**src/rtl/demux_1_4_stream.sv**
```systemverilog
// demux_1_4_stream: 1-to-4 valid/ready stream demultiplexer with a one-entry
// registered holding stage (1-cycle latency, full throughput).
// Channel index = {s0,s1}.
// Optional macro DEMUX_CNT_EN adds per-channel transfer counters cnt0..cnt3.
module demux_1_4_stream #(
  parameter int unsigned W     = 8,
  parameter int unsigned CNT_W = 16
) (
  input  logic             clk,
  input  logic             rst_n,
  input  logic [W-1:0]     in_data,
  input  logic             in_valid,
  output logic             in_ready,
  input  logic             s0,
  input  logic             s1,
  output logic [W-1:0]     out0,
  output logic [W-1:0]     out1,
  output logic [W-1:0]     out2,
  output logic [W-1:0]     out3,
  output logic [3:0]       out_valid,
  input  logic [3:0]       out_ready
`ifdef DEMUX_CNT_EN
  ,
  output logic [CNT_W-1:0] cnt0,
  output logic [CNT_W-1:0] cnt1,
  output logic [CNT_W-1:0] cnt2,
  output logic [CNT_W-1:0] cnt3
`endif
);

  // Counter width must be meaningful even when the counters are compiled out.
  if (CNT_W == 0) begin : g_cnt_w_chk
    $error("demux_1_4_stream: CNT_W must be at least 1");
  end

  logic         full;
  logic [W-1:0] data;
  logic [1:0]   dest;
  logic         in_fire;
  logic         out_fire;

  // Handshake decode; in_ready passes the destination's ready straight through.
  always_comb begin
    out_fire = full & out_ready[dest];
    in_ready = ~full | out_ready[dest];
    in_fire  = in_valid & in_ready;
  end

  // Holding register: a new word may replace the departing one in the same cycle.
  always_ff @(posedge clk or negedge rst_n) begin
    if (!rst_n) begin
      full <= 1'b0;
      data <= '0;
      dest <= 2'b00;
    end else begin
      if (in_fire) begin
        full <= 1'b1;
        data <= in_data;
        dest <= {s0, s1};
      end else if (out_fire) begin
        full <= 1'b0;
      end
    end
  end

  // Output steering: only the destination channel sees data and valid.
  always_comb begin
    out_valid = 4'b0000;
    out0      = '0;
    out1      = '0;
    out2      = '0;
    out3      = '0;
    case (dest)
      2'd0: begin out0 = data; out_valid[0] = full; end
      2'd1: begin out1 = data; out_valid[1] = full; end
      2'd2: begin out2 = data; out_valid[2] = full; end
      default: begin out3 = data; out_valid[3] = full; end
    endcase
  end

`ifdef DEMUX_CNT_EN
  // Per-channel delivered-word counters, wrapping modulo 2^CNT_W.
  always_ff @(posedge clk or negedge rst_n) begin
    if (!rst_n) begin
      cnt0 <= '0;
      cnt1 <= '0;
      cnt2 <= '0;
      cnt3 <= '0;
    end else if (out_fire) begin
      case (dest)
        2'd0: cnt0 <= cnt0 + CNT_W'(1);
        2'd1: cnt1 <= cnt1 + CNT_W'(1);
        2'd2: cnt2 <= cnt2 + CNT_W'(1);
        default: cnt3 <= cnt3 + CNT_W'(1);
      endcase
    end
  end
`endif

endmodule

```
**config.mk**
```make
export PLATFORM = ihp-sg13g2
export DESIGN_NAME = demux_1_4_stream
export DESIGN_NICKNAME = d
export VERILOG_FILES = /design/src/rtl/demux_1_4_stream.sv
export SDC_FILE = /design/constraint.sdc
export NUM_CORES = 1
export LEC_CHECK = 0
export BUFFER_PORTS_ARGS = -buffer_cell sg13g2_buf_4
export CAP_MARGIN = 5
export CORE_AREA = 18 18 81 84
export CTS_CLUSTER_SIZE = 5
export DETAILED_ROUTE_END_ITERATION = 7
export DIE_AREA = 0 0 99 102
export GPL_TIMING_DRIVEN = 0
export PLACE_DENSITY = 0.63
export SETUP_SLACK_MARGIN = 0.3
export SLEW_MARGIN = 20
export SYNTH_ARGS = -nofsm -noshare
export SYNTH_HDL_FRONTEND = slang
export SYNTH_SLANG_ARGS = --single-unit
```
**constraint.sdc**
```tcl
create_clock -name clk -period 1.1 [get_ports clk]
set_input_delay 0.22 -clock clk [delete_from_list [all_inputs] [get_ports clk]]
set_output_delay 0.22 -clock clk [all_outputs]
set_load 0.02 [all_outputs]
```
==> results by group, run 1 <==
Status
  – Status: finished with violations
  – Failing checks: negative setup slack

Yosys
  – Top cells by area, synth: dfrbpq_1 (42%), and2_1 (27%), mux2_1 (14%)
  – Area share of the largest cell type after synthesis: ~42%
  – Netlist Area Pre-Place: 1274 um2
  – Mapped Cells: 80
  – Synth warn: 1
  – Post-synthesis register bit count: 11
  – Largest area contributor in the netlist: dfrbpq_1
  – Post-synth net total: 97
  – Distinct cell type count after synthesis: 14
  – Mean post-synth cell area: 15.92 um2
  – Post-synthesis sequential area ratio: 42.31%

Floorplan
  – Die area: around 10000 um2
  – CORE AREA: 4010 um2
  – # IOs: 54
  – # Taps: 0
  – Initial core utilization: 31.76%
  – Row count: 17
  – Die X: slightly below 100 um
  – Die H: roughly 100 um

Layout
  – Layout area overhead: 114.0%
  – Most common cell after layout, fill and taps aside: buf_8
  – Post-route cell area: ~2700 um2
  – Final nets: between 150 and 200
  – Most frequent cells in the layout: buf_8 (44), and2_1 (32), buf_4 (18)
  – Fillers: about 190
  – Share of cells above drive strength 1: 49.37%
  – Diodes inserted: 0

Timing
  – Final hold violation count: 0
  – Final Critical Period: 1167 ps
  – Fmax: 857.0 MHz
  – Final setup viols: 36
  – Slew Viols, Final: 0
  – RSZ-0062 raised after global routing: true
  – Max-fanout violation count: 0
  – Hold WS: 216.3 ps
  – Worst clock skew: approximately 0.7 ps
  – Setup TNS: -1207 ps
  – Fin worst setup slack: -66.81 ps
  – Max transition margin: about nine tenths
  – Tcrit/Tclk final: 106.1%
  – Worst slew pin tran: roughly 250 ps

Critical path
  – Worst setup SP type: flip-flop
  – Critical Path RT: 880 ps
  – Setup Crit Path Kind: reg2out
  – CP Capture Type: primary output
  – CP arrival: roughly 950 ps
  – Max FO, Critical Path: 8

Route
  – DRC violation total after the first TritonRoute iteration: 63
  – Routed wire length: between 4 and 5 mm
  – Routed wire per std cell: 27.93 um
  – Detail Route Antenna Nets: 0
  – Vias per cell: roughly 5.1
  – Via total after detailed routing: 810
  – First-pass detailed-route iteration total: 4
  – DRC Markers: 0

Global routing
  – Antenna violations before repair: 0
  – Global routing's busiest layer: Metal2
  – Metal2 usage: 16.83%
  – Global-route wire length before repair: roughly 6.4 mm
  – Metal3 Use GR: 7.915%
  – GR Overflow Total: 0
  – Largest net degree at the start of global routing: 9
  – GRT Total Usage: under 10%
  – Vias in the first global route: approximately 810
  – Metal4 usage: 0%

CTS
  – Hold-fix buffers at CTS: 0
  – CTS tree: built
  – Clock Tree Root: buf_2
  – H-tree depth: 1
  – Deepest clock path buffer count: 2
  – Skew-Pair Late Insertion Delay: 170 ps
  – Worst-path clk slew: roughly 70 ps
  – Clock buffer count from CTS: 3
  – Num Clock Sinks: 11

Power and ir drop
  – Lkg Pwr: roughly 120 nW
  – Pwr dens: roughly 1300 nW/um2
  – VDD IR max: 8.746 mV

Placement
  – Port Buffer Count: 53
  – Pre-CTS WS: -173.3 ps
  – Post-DP HPWL: between 3 and 4 mm
  – GP Congestion: a little under 0.5
  – Post-DP Area: 2094 um2

Flow run
  – Max cap viols: 0

Hold path
  – Hold Path Class: in2reg
[path summary, 6_finish.rpt]
kind,depth (start not counted),to,from,slack [ps]
min in group asynchronous,1,dest[0],rst_n,230
worst min-delay path,3,dest[0],s1,220
worst max register to register,8,data[1],dest[0],-60
max in group asynchronous,2,data[1],rst_n,560
worst min register to register,1,data[0],data[0],360
worst max-delay path,5,in_ready,dest[0],-70
[kinds of logic (layout without fill, tap and decap cells)]
group	after synthesis	in the layout	share of synthesized area, %
multiplexers	10	10	14.25
buffers and inverters	6	84	5.698
AO/OA/AOI/OAI	2	2	1.425
flip-flops	11	11	42.31
AND/OR/NAND/NOR	51	51	36.32
[routing by layer]
metal	vias to the layer above	share of wire, %	wire (um)
Metal4	0	1.5	68
Metal2	375	61	2683
Metal3	12	38	1661
Metal1	423	-	-
Metal5	-	0	0
[sequential cells by signal, summed over array words and instances (netlist names)]
signal  flops
full        1
dest        2
data        8
[critical path, stage by stage (launching register included)]
cell	delay, ps
dfrbpq_2	210
buf_8	80
mux2_1	160
or3_1	150
and2_2	100
buf_4	80
[Yosys cell counts]
master,count
and2_1,38
dfrbpq_1,11
mux2_1,10
nand2b_1,3
nand3_1,3
buf_1,2
buf_8,2
inv_1,2
nand2_1,2
nor2b_1,2
o21ai_1,2
nand4_1,1
nor2_1,1
or3_1,1
[stage by stage]
step           cells  power, mW  util, %
6_report         158      3.487    67.96
5_1_grt          158      3.656    67.96
4_1_cts          152      3.228    63.21
3_5_place_dp     139      2.500    52.22
3_3_place_gp     133      2.447    51.13
2_1_floorplan     80      1.727        -
[power breakdown]
part | internal, mW | switching, mW
Clock | 0.0575 | 0.0921
Combinational | 1.53 | 0.893
Sequential | 0.788 | 0.122
[layout make-up]
class | count | area [um2] | area share (%)
Timing Repair Buffer | 74 | 1377 | 50.53
Multi-Input combinational cell | 63 | 684.0 | 25.10
Sequential cell | 11 | 540.7 | 19.84
Buffer | 4 | 79.83 | 2.929
Clock buffer | 3 | 27.22 | 0.9987
Inverter | 2 | 10.89 | 0.3995
Clock inverter | 1 | 5.443 | 0.1997
[what timing repair did]
item	CTS	global route
resized for setup	44	22
endpoints found under the setup margin	48	48
setup buffers	9	6
pin swaps	3	1
No activity file was read; power rests on OpenSTA's default activity.
==> run 2, diff against run 1 <==
--- a/config.mk
+++ b/config.mk
@@ -14,6 +14,7 @@
 export GPL_TIMING_DRIVEN = 0
 export PLACE_DENSITY = 0.63
 export SETUP_SLACK_MARGIN = 0.3
+export SKIP_LAST_GASP = 1
 export SLEW_MARGIN = 20
 export SYNTH_ARGS = -nofsm -noshare
 export SYNTH_HDL_FRONTEND = slang
==> run 2 against run 1 <==
Net effect: the flow still finishes with violations (negative setup slack); total power hardly changed; combinational power is essentially flat; count of clock-buffer cells in the layout unchanged; design area did not move; cell count is the same; clock power about the same; critical path type unchanged; critical endpoint unchanged.
==> results by group, run 2 (synthesized netlist as in run 1, its figures left out) <==
Route
  – DRC violation total after the first TritonRoute iteration: 65
  – Routed wire per std cell: 28.01 um
  – DRC Markers: 0
  – Routed wire length: 4.425 mm
  – Via total after detailed routing: 811
  – First-pass detailed-route iteration total: 4
  – Metal3 WL: ~1.7 mm
  – Detail Route Antenna Nets: 0
  – Metal4 routed WL: ~89 um
  – Vias per cell: 5.133
  – DRT Metal2 WL: 2.672 mm

CTS
  – Num Clock Sinks: 11
  – Skew-Pair Late Insertion Delay: 170 ps
  – H-tree depth: 1
  – Hold-fix buffers at CTS: 0
  – Clock Tree Root: buf_2
  – CTS tree: built
  – Worst-path clk slew: about 70 ps
  – Deepest clock path buffer count: 2
  – Clock buffer count from CTS: 3

Floorplan
  – # IOs: 54
  – Row count: 17
  – # Taps: 0
  – Die area: around 10000 um2
  – Initial core utilization: roughly a third
  – CORE AREA: between 4000 and 5000 um2
  – Die H: ~100 um
  – Die X: 99 um

Flow run
  – Max cap viols: 0

Layout
  – Share of cells above drive strength 1: between 40% and 50%
  – Layout area overhead: 114.0%
  – Max reg flops: 8
  – Most common cell after layout, fill and taps aside: buf_8
  – Diodes inserted: 0
  – Largest registers: data: 8 flops, dest: 2 flops, full: 1 flops
  – Biggest register: data
  – Final nets: 176
  – Most frequent cells in the layout: buf_8 (44), and2_1 (32), buf_4 (18)
  – Post-route cell area: 2725 um2

Placement
  – Port Buffer Count: 53
  – Pre-CTS WS: -173.3 ps
  – Post-DP Area: around 2100 um2
  – GP Congestion: approximately 0.50
  – Post-DP HPWL: approximately 3.2 mm

Global routing
  – Vias in the first global route: around 810
  – Global-route wire length before repair: between 6 and 7 mm
  – GRT Total Usage: about 5.9%
  – Largest net degree at the start of global routing: 9
  – GR Overflow Total: 0
  – Antenna violations before repair: 0

Timing
  – Max transition margin: between 90% and 100%
  – Fin worst setup slack: -66.83 ps
  – Final hold violation count: 0
  – Fmax: ~860 MHz
  – Final setup viols: 37
  – Worst clock skew: around 0.54 ps
  – Worst slew pin tran: 246.0 ps
  – Slew Viols, Final: 0
  – Max-fanout violation count: 0
  – Tcrit/Tclk final: 106.1%
  – RSZ-0062 raised after global routing: true
  – Final Critical Period: roughly 1200 ps

Hold path
  – Hold Path Class: in2reg

Critical path
  – Max FO, Critical Path: 8
  – Setup Crit Path Kind: reg2out
  – Critical path's slowest cell: dfrbpq_2
  – Crit-path cells: buf_8, mux2_1, or3_1, and2_2, buf_4
  – CP peak stage delay: 210 ps
  – Worst setup SP type: flip-flop
  – Critical Path RT: 880 ps
  – CP arrival: around 950 ps
  – CP Capture Type: primary output

Power and ir drop
  – Lkg Pwr: roughly 120 nW
  – Pwr dens: roughly 1300 nW/um2
  – VDD IR max: ~8.8 mV

Status
  – Failing checks: negative setup slack
  – Status: finished with violations
==> run 2: cell counts in the layout (fill, tap and decap cells not counted) <==
No cell type changed its count.
==> run 2: stage by stage <==
stage	hold slack (ps)	TNS [ps]	util, %	std cells	total power, mW
detailed placement	343.2	-1278	52.22	139	2.500
CTS	209.8	-1342	62.99	152	3.213
finish	216.3	-1220	67.96	158	3.488
floorplan	316.8	0	-	80	1.727
global placement	336.9	-188.3	51.13	133	2.447
global route	203.7	-3841	67.96	158	3.656
==> run 2: worst max-delay path: cells and delay by family (launching register included) <==
kind / cells / cell delay (ps)
flip-flops: 1 / 210
AND/OR/NAND/NOR: 2 / 250
multiplexers: 1 / 160
buffers and inverters: 2 / 160
==> run 2: worst paths after layout <==
path | from | endpoint | slack [ps] | depth (start not counted)
setup reg to reg | dest[0] | data[1] | -60 | 8
min in group asynchronous | rst_n | dest[0] | 230 | 1
setup / recovery | dest[0] | in_ready | -70 | 5
hold / removal | s1 | dest[0] | 220 | 3
max in group asynchronous | rst_n | data[1] | 560 | 2
hold reg to reg | data[0] | data[0] | 360 | 1
==> run 2: layer usage <==
layer / vias up / part of all wire (%) / global-route usage (%)
Metal4: 0 / 2.0 / 0
Metal1: 422 / - / -
Metal2: 375 / 60 / 16.64
Metal3: 14 / 38 / 7.952
Metal5: - / 0 / 0
==> run 2: power breakdown <==
group / total, mW / switching [mW] / internal [mW]
Clock: 0.150 / 0.0923 / 0.0575
Combinational: 2.43 / 0.894 / 1.53
Sequential: 0.909 / 0.121 / 0.788
==> run 2: area by class of cell <==
| cell class | instances | area [um2] |
|---|---|---|
| buffer | 4 | 79.83 |
| clock buffer | 3 | 27.22 |
| clock inverter | 1 | 5.443 |
| fill | 189 | 1285 |
| inverter | 2 | 10.89 |
| multi-input combinational | 63 | 684.0 |
| sequential | 11 | 540.7 |
| timing repair buffer | 74 | 1377 |
==> run 2: repair_timing <==
item                       4_1_cts  5_1_grt
setup buffers                    9        6
resized for setup               43       23
setup endpoints to repair       48       48
pin swaps                        3        1
==> run 3, diff against run 2 <==
==> constraint.sdc (replaced) <==
create_clock -name clk -period 1.3 [get_ports clk]
set_input_delay 0.26 -clock clk [delete_from_list [all_inputs] [get_ports clk]]
set_output_delay 0.26 -clock clk [all_outputs]
set_load 0.02 [all_outputs]
==> run 3 against run 2 <==
Net effect: the run now ends clean; design area fell by 0.40%; die area did not move; cell count fell by 0.63%; non-clock buffer count fell by 1; critical endpoint unchanged; largest power group unchanged.
==> results by group, run 3 (synthesized netlist as in run 1, its figures left out) <==
Layout
  – Max reg flops: 8
  – Final core occ: ~68%
  – Layout area overhead: 113.1%
  – Final nets: between 150 and 200
  – Most frequent cells in the layout: buf_8 (44), and2_1 (31), buf_4 (17)
  – Share of cells above drive strength 1: between 50% and 60%
  – Diodes inserted: 0
  – Biggest register: data
  – Largest registers: data: 8 flops, dest: 2 flops, full: 1 flops
  – Most common cell after layout, fill and taps aside: buf_8

Hold path
  – Hold path depth: 3
  – Hold Path Class: in2reg
  – Hold path startpoint: s1

Timing
  – Max-fanout violation count: 0
  – Max transition margin: between 90 and 100%
  – Final hold violation count: 0
  – Setup TNS: 0 ps
  – Final setup viols: 0
  – Worst slew pin tran: ~220 ps
  – Hold WS: 264.6 ps
  – Worst clock skew: 5.395 ps
  – Final Critical Period: roughly 1200 ps
  – Tcrit/Tclk final: around nine tenths
  – Fmax: around 850 MHz
  – Slew Viols, Final: 0
  – RSZ-0062 raised after global routing: true

CTS
  – Hold-fix buffers at CTS: 0
  – Clock buffer count from CTS: 3
  – Worst-path clk slew: approximately 70 ps
  – Clock Tree Root: buf_2
  – Num Clock Sinks: 11
  – Deepest clock path buffer count: 2
  – H-tree depth: 1
  – Skew-Pair Late Insertion Delay: around 160 ps
  – CTS tree: built

Floorplan
  – # Taps: 0
  – Row count: 17
  – Initial core utilization: roughly a third
  – Die area: just over 10000 um2
  – Die H: 102 um
  – Die X: 99 um
  – # IOs: 54
  – CORE AREA: between 4000 and 5000 um2

Route
  – DRC Markers: 0
  – Detail Route Antenna Nets: 0
  – Routed wire length: roughly 4.2 mm
  – Via total after detailed routing: around 770
  – Metal4 routed WL: between 90 and 100 um
  – Metal3 WL: between 1 and 1.5 mm
  – DRC violation total after the first TritonRoute iteration: 34
  – Vias per cell: 4.930
  – Routed wire per std cell: ~27 um
  – First-pass detailed-route iteration total: 4
  – DR top layer: Metal4
  – DRT Metal2 WL: 2.641 mm

Placement
  – Port Buffer Count: 53
  – Post-DP HPWL: 3.137 mm
  – GP Congestion: approximately 0.49

Critical path
  – CP arrival: between 900 and 1000 ps
  – Reg2reg setup slack: 140 ps
  – CP Buf/Inv Count: 2
  – Setup Crit Path Kind: reg2out
  – Critical Path Sink: in_ready
  – FF-to-FF End: data[0]
  – CP peak stage delay: 200 ps
  – Top delay family on crit path: simple AND/OR/NAND/NOR gates
  – Worst setup SP type: flip-flop
  – Critical path origin: dest[0]
  – Max FO, Critical Path: 8
  – Critical path's slowest cell: dfrbpq_1
  – R2r startpoint: dest[0]
  – WP depth: 5
  – R2r worst-path depth: 8
  – CP Capture Type: primary output
  – Crit-path cells: buf_8, mux2_1, or3_1, and2_1, buf_4
  – Critical Path RT: approximately 1000 ps

Global routing
  – GRT Total Usage: under 10%
  – Largest net degree at the start of global routing: 9
  – Global-route wire length before repair: roughly 6.4 mm
  – Antenna violations before repair: 0
  – Vias in the first global route: between 800 and 900
  – GR Overflow Total: 0

Power and ir drop
  – Pwr dens: approximately 1100 nW/um2
  – Lkg Pwr: approximately 120 nW
  – VDD IR max: around 6.7 mV

Status
  – Status: complete, no violations

Flow run
  – Max cap viols: 0
## run 3: cell types whose count changed in the layout (fill, tap and decap cells not counted)
cell / change
buf_2: +1
buf_4: -1
and2_1: -1
and2_2: +1
buf_1: -1
## run 3: metrics by stage
| stage | cell area [um2] | std cells | total power [mW] | setup WS [ps] |
|---|---|---|---|---|
| after detailed placement | 2087 | 139 | 2.106 | -1.765 |
| after floorplan | 1274 | 80 | 1.450 | 328.0 |
| final | 2714 | 157 | 2.907 | 116.7 |
| after global placement | 2043 | 133 | 2.057 | 93.39 |
| after CTS | 2649 | 153 | 2.854 | 123.1 |
| after global routing | 2714 | 157 | 3.056 | 51.25 |
## run 3: cell type report
type / instances / area, um2
Clock buffer: 3 / 27.22
Clock inverter: 1 / 5.443
Buffer: 4 / 79.83
Timing Repair Buffer: 73 / 1364
Inverter: 2 / 10.89
Sequential cell: 11 / 540.7
Fill cell: 201 / 1295
Multi-Input combinational cell: 63 / 685.8
## run 3: report_power, final
part	total (mW)	switching (mW)	internal, mW
clock network	0.119	0.0706	0.0485
logic	2.02	0.733	1.28
registers	0.771	0.104	0.668
## run 3: worst min path at each step
stage | slack [ps] | endpoint
after global placement | 340 | data[7]
after CTS | 260 | full
after detailed placement | 350 | data[1]
after floorplan | 330 | data[0]
final | 260 | dest[0]
after global routing | 270 | dest[0]
## run 3: layer usage
| metal | track usage, % | vias up |
|---|---|---|
| Metal2 | 17.77 | 344 |
| Metal1 | - | 419 |
| Metal4 | 0 | 0 |
| Metal3 | 7.395 | 11 |
| Metal5 | 0 | - |
## run 3: worst reg2reg max path: stages, from the launching register on
cell,delay [ps]
dfrbpq_1,200
buf_8,80
mux2_1,150
or3_1,150
buf_1,90
nand3_1,60
buf_8,90
buf_16,70
mux2_1,160
## run 3: repair_timing
action                     CTS  global route
pin swaps                    5             2
setup buffers               10             4
setup endpoints to repair   46            47
gates resized for setup     59            12
